$ cat config.mk
export PLATFORM = ihp-sg13g2
export DESIGN_NAME = tcrc_reg_n
export DESIGN_NICKNAME = d
export VERILOG_FILES = /design/src/rtl/tcrc_reg_n_pkg.sv /design/src/rtl/tcrc_lfsr_step.sv /design/src/rtl/tcrc_reg_n.sv
export SDC_FILE = /design/constraint.sdc
export NUM_CORES = 1
export LEC_CHECK = 0
export ABC_AREA = 1
export BUFFER_PORTS_ARGS = -buffer_cell sg13g2_buf_2
export CORE_MARGIN = 20
export CORE_UTILIZATION = 40
export CTS_CLUSTER_DIAMETER = 30
export DETAILED_ROUTE_END_ITERATION = 16
export GPL_ROUTABILITY_DRIVEN = 0
export SYNTH_ARGS = -nofsm -noshare
export SYNTH_HDL_FRONTEND = slang
export SYNTH_SLANG_ARGS = --single-unit
$ cat constraint.sdc
create_clock -name clock -period 1.1 [get_ports clock]
set_input_delay 0.11 -clock clock [delete_from_list [all_inputs] [get_ports clock]]
set_output_delay 0.11 -clock clock [all_outputs]
set_load 0.005 [all_outputs]
$ cat src/rtl/tcrc_reg_n_pkg.sv
// Shared definitions for the bit-serial CRC register: FSM encoding and CAN CRC-15 constants.
package tcrc_reg_n_pkg;

  localparam int          CAN_CRC15_WIDTH = 15;
  localparam logic [14:0] CAN_CRC15_POLY  = 15'h4599;

  typedef enum logic [1:0] {
    ST_IDLE  = 2'd0,
    ST_CALC  = 2'd1,
    ST_SHIFT = 2'd2
  } tcrc_state_e;

endpackage

$ cat src/rtl/tcrc_lfsr_step.sv
// One message bit of a non-reflected CRC: feedback is data XOR register MSB.
module tcrc_lfsr_step #(
  parameter int               WIDTH = 15,
  parameter logic [WIDTH-1:0] POLY  = 15'h4599
) (
  input  logic [WIDTH-1:0] crc_in,
  input  logic             data_in,
  output logic [WIDTH-1:0] crc_out
);

  logic fb;

  assign fb      = data_in ^ crc_in[WIDTH-1];
  assign crc_out = {crc_in[WIDTH-2:0], 1'b0} ^ (fb ? POLY : '0);

endmodule

$ cat src/rtl/tcrc_reg_n.sv
// Bit-serial CRC generator/checker: accumulates in CALC, then shifts the remainder out MSB first.
module tcrc_reg_n
  import tcrc_reg_n_pkg::*;
#(
  parameter int               WIDTH = CAN_CRC15_WIDTH,
  parameter logic [WIDTH-1:0] POLY  = CAN_CRC15_POLY,
  parameter logic [WIDTH-1:0] INIT  = '0
) (
  input  logic             clock,
  input  logic             reset,
  input  logic             enable,
  input  logic             start,
  input  logic             send,
  input  logic             abort,
  input  logic             load,
  input  logic [WIDTH-1:0] preload,
  input  logic             data_in,
  output logic [WIDTH-1:0] crc,
  output logic             crc_zero,
  output logic             tx_bit,
  output logic             busy,
  output logic             done,
  output tcrc_state_e      state_dbg
);

  localparam int CW = $clog2(WIDTH + 1);

  tcrc_state_e      state_q, state_d;
  logic [WIDTH-1:0] crc_q, crc_d;
  logic [CW-1:0]    cnt_q, cnt_d;
  logic             done_q, done_d;
  logic [WIDTH-1:0] crc_step;
  logic             send_ok;
  logic             last_bit;

  tcrc_lfsr_step #(
    .WIDTH (WIDTH),
    .POLY  (POLY)
  ) u_step (
    .crc_in  (crc_q),
    .data_in (data_in),
    .crc_out (crc_step)
  );

  // send only has meaning while accumulating; elsewhere it falls through
  assign send_ok  = send && (state_q == ST_CALC);
  assign last_bit = (cnt_q == CW'(WIDTH - 1));

  always_ff @(posedge clock or negedge reset) begin
    if (!reset) begin
      state_q <= ST_IDLE;
      crc_q   <= INIT;
      cnt_q   <= '0;
      done_q  <= 1'b0;
    end else begin
      state_q <= state_d;
      crc_q   <= crc_d;
      cnt_q   <= cnt_d;
      done_q  <= done_d;
    end
  end

  always_comb begin
    state_d = state_q;
    if (abort) begin
      state_d = ST_IDLE;
    end else if (start) begin
      state_d = ST_CALC;
    end else if (send_ok) begin
      state_d = ST_SHIFT;
    end else if (enable && !load && (state_q == ST_SHIFT) && last_bit) begin
      state_d = ST_IDLE;
    end
  end

  // Register, counter and done pulse; load wins over the per-state update
  always_comb begin
    crc_d  = crc_q;
    cnt_d  = cnt_q;
    done_d = 1'b0;
    if (abort) begin
      cnt_d = '0;
    end else if (start) begin
      crc_d = INIT;
      cnt_d = '0;
    end else if (send_ok) begin
      cnt_d = '0;
    end else if (enable && load) begin
      crc_d = preload;
    end else if (enable) begin
      case (state_q)
        ST_CALC: crc_d = crc_step;
        ST_SHIFT: begin
          crc_d = {crc_q[WIDTH-2:0], 1'b0};
          if (last_bit) begin
            cnt_d  = '0;
            done_d = 1'b1;
          end else begin
            cnt_d = cnt_q + CW'(1);
          end
        end
        default: ;
      endcase
    end
  end

  always_comb begin
    busy      = (state_q == ST_CALC) || (state_q == ST_SHIFT);
    tx_bit    = (state_q == ST_SHIFT) ? crc_q[WIDTH-1] : 1'b0;
    done      = done_q;
    crc       = crc_q;
    crc_zero  = (crc_q == '0);
    state_dbg = state_q;
  end

endmodule

# Word-level counts from Yosys, hierarchy flattened
# Index checks and enable logic that the tools add are counted.
word_totals:
  in_bits: 23
  ramBits: 0
  out_inout_bits: 21
  rom_bits: 0
  ff_bits: 22
  memories: 0
  latchBits: 0
op_classes:
  order_cmp: 0
  reduce_logical: 15
  muxes: 25
  div: 0
  mul: 0
  shifts: 0
  n_addsub: 1
  bitwise_logic: 3
  n_eq_ne: 5
op_table:
  columns: ["op", "n"]
  rows:
  - ["15-bit 2-to-1 mux", 5]
  - ["15-bit case mux with 2 select lines", 1]
  - ["4-bit 2-to-1 mux", 7]
  - ["4-bit nonzero test", 4]
  - ["15-bit logical NOT", 1]
  - ["15-bit XOR", 1]
  - ["1-bit 2-to-1 mux", 8]
  - ["2-bit 2-to-1 mux", 4]
  - ["1-bit logical AND", 5]
  - ["4-bit by 1-bit adder with 4-bit output, second input constant", 1]
  - ["4-bit equality test, second input constant", 1]
  - ["4-bit != test, second input constant", 1]
  - ["4-bit AND reduction", 1]
  - ["3-bit AND reduction", 1]
  - ["3-bit nonzero test", 1]
  - ["2-bit by 1-bit equality test with 1-bit output, second input constant", 1]
  - ["2-bit equality test, second input constant", 1]
  - ["2-bit != test, second input constant", 1]
  - ["1-bit logical NOT", 1]
  - ["1-bit logical OR", 1]
  - ["1-bit NOT", 1]
  - ["1-bit XOR", 1]

# Depth between registers and ports, before layout
# Gate-level depths: netlist of the first run.
logic_depth:
  ltp_word: 8
  ltp_mapped: 9

# By module
# Synthesis of the first run repeated with hierarchy kept, for this count alone.
hier_totals:
  cells_unflattened: 240
  hier_area_um2: 2961.1
by_module_without_submodules:
  columns: ["module", "area_per_inst_um2", "cells_per_inst", "instances"]
  rows:
  - ["tcrc_reg_n", 2676.2, 201, 1]
  - ["tcrc_lfsr_step", 284.9, 39, 1]

# Worst setup path after synthesis of the first run
# Ideal clock, no wire load.
synth_timing:
  kind: "register -> register"
  from: "reg crc_q[14] (netlist: crc[14])"
  to: "reg crc_q[0] (netlist: crc[0])"
  arrival_ns: 0.781
  required_ns: 0.969
  path_stages_with_launch: 5
  slack_ns: 0.188
  cell_sequence: "dfrbpq_1 xor2_1 nand3_1 and2_1 o21ai_1"
synth_between:
  elab_chain_len: 8
synth_lines:
  columns: ["element", "line_no", "source"]
  rows:
  - ["from (decl)", "tcrc_reg_n.sv:29", "logic [WIDTH-1:0] crc_q, crc_d;"]
  - ["from (signal assigned)", "tcrc_reg_n.sv:57", "crc_q <= crc_d;"]
  - ["1-bit XOR", "tcrc_lfsr_step.sv:13", "assign fb = data_in ^ crc_in[WIDTH-1];"]
  - ["15-bit 2-to-1 mux", "tcrc_lfsr_step.sv:14", "assign crc_out = {crc_in[WIDTH-2:0], 1'b0} ^ (fb ? POLY : '0);"]
  - ["15-bit XOR", "tcrc_lfsr_step.sv:14", null]
  - ["15-bit case mux with 2 select lines", "tcrc_reg_n.sv:91", "case (state_q)"]
  - ["15-bit 2-to-1 mux", "tcrc_reg_n.sv:90", "end else if (enable) begin"]
  - ["15-bit 2-to-1 mux", "tcrc_reg_n.sv:88", "end else if (enable && load) begin"]
  - ["15-bit 2-to-1 mux", "tcrc_reg_n.sv:86", "end else if (send_ok) begin"]
  - ["15-bit 2-to-1 mux", "tcrc_reg_n.sv:83", "end else if (start) begin"]
# Every way passes these cells. The select of a mux whose other input is x is not followed.
# A chain may end at the register's enable or synchronous reset.

# Worst setup path after layout of the first run
layout_timing:
  from: "reg crc_q[14] (netlist: crc[14])"
  to: "out crc_zero"
layout_between:
  elab_chain_len: 1
layout_lines:
  columns: ["element", "line_no", "source"]
  rows:
  - ["15-bit logical NOT", "tcrc_reg_n.sv:112", "crc_zero = (crc_q == '0);"]
  - ["to (decl)", "tcrc_reg_n.sv:19", "output logic crc_zero,"]
# Every way passes these cells.

==> metrics, run 1 <==
largest net degree at the start of global routing 9; PwrDens 629 nW/µm²; post-layout minimum cycle time 1.01 ns; syn_nets 205; critical setup path kind flop to primary output; Metal2 WL 2760 µm; Post-DRT Antenna Nets 0; leakage power 169 nW; RSZ-0062 raised after global routing false; Detailed Place HPWL 4450 µm; CTS tree built; max-fanout violation count 0; highest metal used Metal4; first-pass GRT wire length 8300 µm; Syn Inst Count 182; Cell Area, Synth 2410 µm²; die height 118 µm; crit start category flop; Final Hold Viols 0; fill count 352; Fin Hold WS 0.136 ns; Metal3 wire length 2480 µm; crit-path max FO 4; Clock H-tree levels 2; Area growth syn-to-layout 24.0%; Avg Inst Size Synth 13.2 µm²; routed vias/inst 5.51; gr ovfl total 0; max cap viols 0; Max-slew headroom 90.6%; layout cell share with drive strength beyond 1 23.6%; Yosys warnings 1; worst-margin pin slew 0.236 ns; # diodes 0; routed vias 1355; register-to-register setup slack 0.12 ns; IO buf count 43; CP Capture Type primary output; drt wl/cell 21.9 µm; number of cell rows 19; initial antenna violation count 0; die width 118 µm; Fin Setup TNS 0 ns; Slew Limit Fails 0; Synth cell types 23; die area 13800 µm²; Worst Path Required 0.99 ns; CTS buffer count 5; Worst-Skew Late Latency 0.19 ns; Hold Crit Class primary input to async pin; clock-pin slew on the worst setup and hold paths 0.04 ns; FMAX 991 MHz; sequential area share after synthesis 44.7%; Arrival @ worst endpoint 0.90 ns; DR iter-0 viols 59; DR WL Metal4 149 µm; io pins 44; Core ar. 5550 µm²; Initial Util 43.4%; CTS root buf buf_4; final period utilization 91.7%; Max VDD drop 11.4 mV; status completed; Total Routed Length 5390 µm; Seq cells post-synth 22; hold_buf cts 0; clk sinks 22; ys flop type dfrbpq_1; total routing usage reported by global routing 5.37%; clk buf depth 2; DRC 0; first-pass detailed-route iteration total 4; vias in the first global route 1360; Finish-stage setup viols 0; clock skew 0.00309 ns; Nets 269; Tapcell Cnt 0
## cell usage after synthesis, types with 2 or more instances
cell / number / area (µm²)
a21oi_1: 10 / 90.7
buf_1: 2 / 14.5
buf_2: 2 / 18.1
dfrbpq_1: 22 / 1080
inv_1: 24 / 131
nand2_1: 37 / 269
nand2_2: 2 / 21.8
nand2b_1: 7 / 63.5
nand3_1: 20 / 181
nand4_1: 3 / 32.7
nor2_1: 10 / 72.6
nor2b_1: 5 / 45.4
nor3_1: 2 / 18.1
nor4_1: 3 / 32.7
o21ai_1: 23 / 209
xnor2_1: 3 / 43.5
## power breakdown
part	switching, W	internal, W
logic	0.000171	0.000154
registers	0.0000458	0.00117
clock network	0.000170	0.000173
## per-stage QoR
stage / worst slack [ns] / instance area (µm²) / cells / util [%] / power (W)
global placement: 0.0783 / 2880 / 238 / 52.0 / 0.00155
CTS: 0.0138 / 2970 / 245 / 53.5 / 0.00189
finish: 0.0908 / 2990 / 246 / 53.8 / 0.00188
detailed placement: 0.0380 / 2880 / 238 / 52.0 / 0.00155
floorplan: 0.188 / 2410 / 182 / - / 0.00139
global route: 0.00248 / 2990 / 246 / 53.8 / 0.00196
## per-layer routing
layer | vias to the layer above | track usage, %
Metal1 | 738 | -
Metal2 | 591 | 13.2
Metal3 | 26 | 8.79
Metal4 | 0 | 0
Metal5 | - | 0
## final cells by class
cell class              count  area, µm²  share of cell area [%]
clock inverters             2       10.9                   0.364
clock buffers               5       72.6                    2.43
inverters                  25        138                    4.61
flip-flops and latches     22       1080                    36.1
repair buffers             62        535                    17.9
multi-input cells         130       1150                    38.6
## cell usage in the layout, fill, tap and decap left out
cell / instances
nor2_1: 10
buf_1: 15
nand4_1: 3
nor3_1: 2
a21oi_1: 10
xnor2_1: 3
nand3_1: 20
nand2b_1: 7
xor2_1: 1
nor3_2: 1
nor2b_2: 1
o21ai_1: 23
and4_1: 1
buf_2: 47
nor4_1: 3
and2_1: 1
and3_1: 1
nand2_2: 3
nor2b_1: 4
buf_4: 5
dfrbpq_1: 22
nand2_1: 36
inv_2: 1
inv_1: 26
## worst max-delay path, cell delays in order (launching register included)
cell and delay (ns):
dfrbpq_1 0.19, buf_1 0.10, nor4_1 0.17, and4_1 0.17
buf_2 0.08
## repair_timing
item | CTS | global route
endpoints found under the setup margin | 0 | 15
resized for setup | 0 | 5
setup buffers | 0 | 1
## kinds of logic (layout without fill, tap and decap cells)
group	Yosys count	in the layout	share of synthesized area (%)
AO/OA/AOI/OAI	33	33	12.4
XOR/XNOR	4	4	2.41
buffers and inverters	30	94	7.68
flip-flops	22	22	44.7
AND/OR/NAND/NOR	93	93	32.8
## flip-flops by register name, summed over array words and instances (netlist names)
| signal | count |
|---|---|
| state_dbg | 2 |
| cnt_q | 4 |
| crc | 15 |
| done | 1 |
## final timing paths
path                                           start                  endpoint  cells after the start
worst max-delay path             crc[14]$_DFFE_PN0P_                  crc_zero                      4
worst min-delay path                           reset       crc[11]$_DFFE_PN0P_                      1
worst max register to register   crc[14]$_DFFE_PN0P_        crc[4]$_DFFE_PN0P_                      5
worst min register to register  cnt_q[1]$_DFFE_PN0P_      cnt_q[1]$_DFFE_PN0P_                      2
max in group asynchronous                      reset        crc[2]$_DFFE_PN0P_                      2
min in group clock                             abort  state_dbg[1]$_DFFE_PN0P_                      4
Power figures use the tool's default switching activity.
==> run 2, diff against run 1 <==
- SETUP_SLACK_MARGIN: unset -> 0.2
==> metrics, run 2 (same netlist as run 1, synthesis figures left out) <==
status completed (unchanged); clk sinks 22 (unchanged); post-layout minimum cycle time 0.946 ns (was 1.01 ns); first-pass detailed-route iteration total 4 (unchanged); CTS root buf buf_4 (unchanged); Worst Path Required 0.99 ns (about the same); Hold Crit Class primary input to async pin (unchanged); RSZ-0062 raised after global routing true (was false); FF/Latch Area 1090 µm² (was 1080 µm²); drt wl/cell 21.9 µm (about the same); layout cell share with drive strength beyond 1 34.5% (was 23.6%); die area 13800 µm² (unchanged); max-fanout violation count 0 (unchanged); Slew Limit Fails 0 (unchanged); worst-margin pin slew 0.212 ns (was 0.236 ns); DR WL Metal4 65 µm (was 149 µm); critical setup path kind flop to primary output (unchanged); Cell Area, Placed 2910 µm² (was 2880 µm²); CTS tree built (unchanged); post-route cell area 3310 µm² (was 2990 µm²); DRC 0 (unchanged); routed vias/inst 5.39 (was 5.51); Metal2 WL 2910 µm (was 2760 µm); Worst-Skew Late Latency 0.19 ns (about the same); IO buf count 43 (unchanged); Max VDD drop 3.56 mV (was 11.4 mV); clk buf depth 2 (unchanged); CTS buffer count 5 (unchanged); clock skew 0.00670 ns (was 0.00309 ns); CP max stage delay 0.21 ns (was 0.19 ns); Area growth syn-to-layout 37.6% (was 24.0%); Tapcell Cnt 0 (unchanged); post-layout util 59.7% (was 53.8%); PwrDens 597 nW/µm² (was 629 nW/µm²); crit-path max FO 2 (was 4); crit start category flop (unchanged); die height 118 µm (unchanged); stages on the worst setup path 4 (unchanged); Detailed Place HPWL 4500 µm (was 4450 µm); gr ovfl total 0 (unchanged); R2R cell count 7 (was 5); largest net degree at the start of global routing 9 (unchanged); final period utilization 86.0% (was 91.7%); Total Routed Length 5780 µm (was 5390 µm); Arrival @ worst endpoint 0.84 ns (was 0.90 ns); Core ar. 5550 µm² (unchanged); vias in the first global route 1463 (was 1360); most common cell after layout, fill and taps aside buf_2 (unchanged); Clock H-tree levels 2 (unchanged); Largest register FFs 15 (unchanged); Metal3 wire length 2800 µm (was 2480 µm); most frequent cells in the layout buf_2, nand2_1, buf_1, inv_1, o21ai_1 (was buf_2, nand2_1, inv_1, o21ai_1, dfrbpq_1); # diodes 0 (unchanged); CP Capture Type primary output (unchanged); Finish-stage setup viols 0 (unchanged); total routing usage reported by global routing 5.79% (was 5.37%); clock-pin slew on the worst setup and hold paths 0.05 ns (was 0.04 ns); max cap viols 0 (unchanged); routed vias 1424 (was 1355); initial antenna violation count 0 (unchanged); critical path cell sequence buf_8 -> nor4_2 -> and4_1 -> buf_2 (was buf_1 -> nor4_1 -> and4_1 -> buf_2); Post-DRT Antenna Nets 0 (unchanged); area of the multi-input gates 1220 µm² (was 1150 µm²); fill count 336 (was 352); die width 118 µm (unchanged); Final Hold Viols 0 (unchanged); FMAX 1060 MHz (was 991 MHz); io pins 44 (unchanged); Nets 287 (was 269); Initial Util 43.4% (unchanged); leakage power 155 nW (was 169 nW); number of cell rows 19 (unchanged); critical path buffer and inverter count 2 (unchanged); Critical Path Slowest Stage Cell dfrbpq_2 (was dfrbpq_1); CP delay by family, top simple AND/OR/NAND/NOR gates (unchanged); first-pass GRT wire length 8920 µm (was 8300 µm); DR iter-0 viols 76 (was 59); Fin Setup TNS 0 ns (unchanged); Max-slew headroom 91.5% (was 90.6%)
run 2: cell types whose count changed in the layout (fill, tap and decap cells not counted), moves of 3 or more:
cell / before / now
buf_1: 15 / 27
buf_8: 0 / 6
dfrbpq_1: 22 / 14
dfrbpq_2: 0 / 8
inv_1: 26 / 23
nand2_1: 36 / 29
nand2_2: 3 / 10
nor2_1: 10 / 5
nor2_2: 0 / 5
run 2: repair_timing:
| action | 4_1_cts | 5_1_grt |
|---|---|---|
| setup endpoints to repair | 20 | 23 |
| pin swaps | 3 | 8 |
| hold buffers | 0 | 0 |
| setup buffers | 4 | 13 |
| resized for setup | 22 | 21 |
run 2: stage by stage:
stage / total power, W / setup slack, ns / cells / hold slack, ns
floorplan: 0.00139 / 0.212 / 182 / 0.207
global placement: 0.00156 / 0.116 / 240 / 0.287
detailed placement: 0.00156 / 0.0819 / 240 / 0.290
CTS: 0.00195 / 0.155 / 251 / 0.125
global route: 0.00207 / 0.0864 / 264 / 0.122
finish: 0.00198 / 0.154 / 264 / 0.127
run 2: area by class of cell:
| type | instances | share of cell area, % |
|---|---|---|
| multi-input cells | 130 | 36.9 |
| flip-flops and latches | 22 | 33.0 |
| repair buffers | 80 | 23.2 |
| inverters | 25 | 4.43 |
| clock buffers | 5 | 2.19 |
| clock inverters | 2 | 0.328 |
run 2: final timing paths:
| kind | startpoint | endpoint | slack, ns |
|---|---|---|---|
| worst min-delay path | reset | cnt_q[0]$_DFFE_PN0P_ | 0.13 |
| min in group clock | preload[2] | crc[2]$_DFFE_PN0P_ | 0.16 |
| worst max register to register | crc[14]$_DFFE_PN0P_ | crc[10]$_DFFE_PN0P_ | 0.16 |
| worst min register to register | cnt_q[2]$_DFFE_PN0P_ | cnt_q[2]$_DFFE_PN0P_ | 0.30 |
| max in group asynchronous | reset | crc[10]$_DFFE_PN0P_ | 0.69 |
| worst max-delay path | crc[14]$_DFFE_PN0P_ | crc_zero | 0.15 |
run 2: routing by layer:
layer   global-route usage, %  part of all wire, %
Metal5                      0                    0
Metal4                      0                  1.1
Metal3                   10.4                   48
Metal2                   13.0                   50
run 2: power by group:
group / switching (W) / internal, W / total [W]
clock network: 0.000175 / 0.000173 / 0.000348
registers: 0.0000525 / 0.00117 / 0.00123
logic: 0.000196 / 0.000208 / 0.000404
total: 0.000424 / 0.00155 / 0.00198
run 2: worst reg2reg max path, stage by stage (launching register included):
cell and delay [ns]:
dfrbpq_2 0.21, xor2_1 0.17, buf_1 0.12, nand2_2 0.08, nand2_2 0.04, nand3_1 0.10
nand2_2 0.06, nand2_2 0.04
==> run 3, diff against run 2 <==
- ABC_AREA: 1 -> unset
==> metrics, run 3 <==
status completed (unchanged); register-to-register setup slack 0.13 ns (was 0.16 ns); Reg2Reg Capture Point crc[5]$_DFFE_PN0P_ (was crc[10]$_DFFE_PN0P_); CTS root buf buf_4 (unchanged); number of cell rows 20 (was 19); Metal3 usage 9.94% (was 10.4%); crit-path max FO 6 (was 2); Nets 277 (was 287); CTS tree built (unchanged); FF/Latch Area 1100 µm² (was 1090 µm²); syn_nets 192 (was 205); Hold Crit Class primary input to flop (was primary input to async pin); Total Routed Length 6200 µm (was 5780 µm); io pins 44 (unchanged); drt wl/cell 24.4 µm (was 21.9 µm); Initial Util 41.7% (was 43.4%); RSZ-0062 raised after global routing true (unchanged); clk buf depth 2 (unchanged); Synth cell types 26 (was 23); Worst Path Required 1.18 ns (was 0.99 ns); Most Used Layer, Global Route Metal2 (unchanged); worst-margin pin slew 0.278 ns (was 0.212 ns); post-route cell area 3330 µm² (was 3310 µm²); die width 119 µm (was 118 µm); DR iter-0 viols 81 (was 76); crit start category flop (unchanged); Avg Inst Size Synth 14.6 µm² (was 13.2 µm²); max-fanout violation count 0 (unchanged); Seq cells post-synth 22 (unchanged); die height 119 µm (was 118 µm); first-pass GRT wire length 9120 µm (was 8920 µm); most frequent cells in the layout buf_2, buf_1, o21ai_1, a21oi_1, nand2_1 (was buf_2, nand2_1, buf_1, inv_1, o21ai_1); Tapcell Cnt 0 (unchanged); routed vias/inst 5.79 (was 5.39); Flop pwr share 62.6% (was 62.0%); combinational share of power 18.7% (was 20.4%); post-layout minimum cycle time 0.975 ns (was 0.946 ns); Reg-to-Reg Start state_dbg[0]$_DFFE_PN0P_ (was crc[14]$_DFFE_PN0P_); Post-DRT Antenna Nets 0 (unchanged); FMAX 1030 MHz (was 1060 MHz); Yosys warnings 1 (unchanged); min-delay src abort; Metal2 Track Usage GR 14.3% (was 13.0%); Detailed Place HPWL 4720 µm (was 4500 µm); first-pass detailed-route iteration total 4 (unchanged); Syn Inst Count 169 (was 182); vias in the first global route 1417 (was 1463); top post-synthesis cells by area dfrbpq_1, a21oi_1, o21ai_1 (was dfrbpq_1, nand2_1, o21ai_1); Fin Hold WS 0.0435 ns (was 0.127 ns); Core ar. 5910 µm² (was 5550 µm²); final period utilization 88.6% (was 86.0%); fill count 338 (was 336); sequential area share after synthesis 43.7% (was 44.7%); Synth top cells by count dfrbpq_1, a21oi_1, o21ai_1, nand2_1, nor3_1 (was nand2_1, inv_1, o21ai_1, dfrbpq_1, nand3_1); clk sinks 22 (unchanged); critical setup path kind flop to flop (was flop to primary output); initial antenna violation count 0 (unchanged); max cap viols 0 (unchanged); Area growth syn-to-layout 34.9% (was 37.6%); R2R cell count 4 (was 7); Finish-stage setup viols 0 (unchanged); die area 14100 µm² (was 13800 µm²); Sw Share 21.0% (was 21.4%); leakage power 181 nW (was 155 nW); Arrival @ worst endpoint 1.05 ns (was 0.84 ns); IO buf count 43 (unchanged); hold endpoint state_dbg[0]$_DFFE_PN0P_; overall power 0.00194 W (was 0.00198 W); area of the multi-input gates 1320 µm² (was 1220 µm²); most common cell in the netlist dfrbpq_1 (was nand2_1); Max-slew headroom 88.9% (was 91.5%); clock-pin slew on the worst setup and hold paths 0.05 ns (about the same); Fin Setup TNS 0 ns (unchanged); Worst-Skew Late Latency 0.20 ns (was 0.19 ns); sw power 0.000407 W (was 0.000424 W); clock skew 0.00352 ns (was 0.00670 ns); most common cell after layout, fill and taps aside buf_2 (unchanged); Synth top area share 43.7% (was 44.7%); DRC 0 (unchanged); Clock H-tree levels 2 (unchanged); post-synth top area cell dfrbpq_1 (unchanged); routing usage on Metal4 0.0342% (was 0%); CTS buffer count 5 (unchanged); Int Pwr 0.00153 W (was 0.00155 W); PwrDens 582 nW/µm² (was 597 nW/µm²); Cell Area, Synth 2470 µm² (was 2410 µm²); post-layout util 56.3% (was 59.7%); total routing usage reported by global routing 5.94% (was 5.79%); Cell Area, Placed 2900 µm² (was 2910 µm²); layout cell share with drive strength beyond 1 32.3% (was 34.5%); CP Capture Type flop (was primary output); hold depth 2; # diodes 0 (unchanged); gr ovfl total 0 (unchanged); largest net degree at the start of global routing 9 (unchanged); Clk pwr share 18.7% (was 17.6%); Slew Limit Fails 0 (unchanged); Max VDD drop 3.18 mV (was 3.56 mV); Largest register FFs 15 (unchanged); ys flop type dfrbpq_1 (unchanged); Final Hold Viols 0 (unchanged); routed vias 1470 (was 1424)
-- run 3: changes by cell type after synthesis, moves of 5 or more --
cell,before,now
nand3_1,20,9
nor2_1,10,4
a21oi_1,10,19
inv_1,24,9
and2_1,1,6
mux2_1,0,6
nand2_1,37,17
nor3_1,2,15
-- run 3: final cells by class --
| cell class | count | share of cell area, % |
|---|---|---|
| Multi-Input combinational cell | 130 | 39.7 |
| Sequential cell | 22 | 33.1 |
| Timing Repair Buffer | 86 | 23.2 |
| Clock buffer | 5 | 2.18 |
| Inverter | 9 | 1.47 |
| Clock inverter | 2 | 0.327 |
-- run 3: cell families after synthesis --
| kind of cell | count (synthesis) | synth area share, % |
|---|---|---|
| compound gates | 42 | 16.0 |
| xor+xnor | 4 | 2.35 |
| buf+inv | 17 | 5.74 |
| flops | 22 | 43.7 |
| mux | 6 | 4.41 |
| simple gates | 78 | 27.9 |
-- run 3: power by group through the flow --
stage / logic, W / registers, W / clock network (W)
after CTS: 0.000332 / 0.00121 / 0.000369
after global routing: 0.000394 / 0.00122 / 0.000399
after global placement: 0.000297 / 0.00122 / 0
after floorplan: 0.000172 / 0.00121 / 0
final: 0.000362 / 0.00121 / 0.000362
after detailed placement: 0.000302 / 0.00122 / 0
-- run 3: worst max-delay path by stage --
| stage | from | endpoint | slack, ns | cells after the start |
|---|---|---|---|---|
| floorplan | state_dbg[1]$_DFFE_PN0P_ | crc[6]$_DFFE_PN0P_ | 0.12 | 6 |
| global placement | state_dbg[0]$_DFFE_PN0P_ | crc[4]$_DFFE_PN0P_ | 0.08 | 6 |
| detailed placement | state_dbg[0]$_DFFE_PN0P_ | crc[7]$_DFFE_PN0P_ | 0.05 | 6 |
| CTS | state_dbg[0]$_DFFE_PN0P_ | crc[5]$_DFFE_PN0P_ | 0.13 | 4 |
| global route | state_dbg[1]$_DFFE_PN0P_ | crc[4]$_DFFE_PN0P_ | 0.08 | 6 |
| finish | state_dbg[0]$_DFFE_PN0P_ | crc[5]$_DFFE_PN0P_ | 0.13 | 4 |
-- run 3: through the flow --
step,worst slack (ns),instances
floorplan,0.116,169
global placement,0.0810,221
detailed placement,0.0508,221
CTS,0.131,241
global route,0.0766,254
finish,0.125,254
-- run 3: routing by layer --
layer   wire length, µm  share of wire (%)  vias up
Metal3             2870                 46       51
Metal5                0                  0        -
Metal1                -                  -      773
Metal2             3090                 50      646
Metal4              241                3.9        0
-- run 3: timing repair --
action | 4_1_cts | 5_1_grt
setup endpoints to repair | 22 | 24
hold buffers | 0 | 0
pin swaps | 8 | 10
gates resized for setup | 20 | 13
setup buffers | 13 | 13
-- run 3: worst max-delay path, stage by stage, from the launching register on --
cell      delay, ns
dfrbpq_2       0.21
xnor2_1        0.13
a21o_1         0.15
or2_2          0.20
mux2_1         0.16
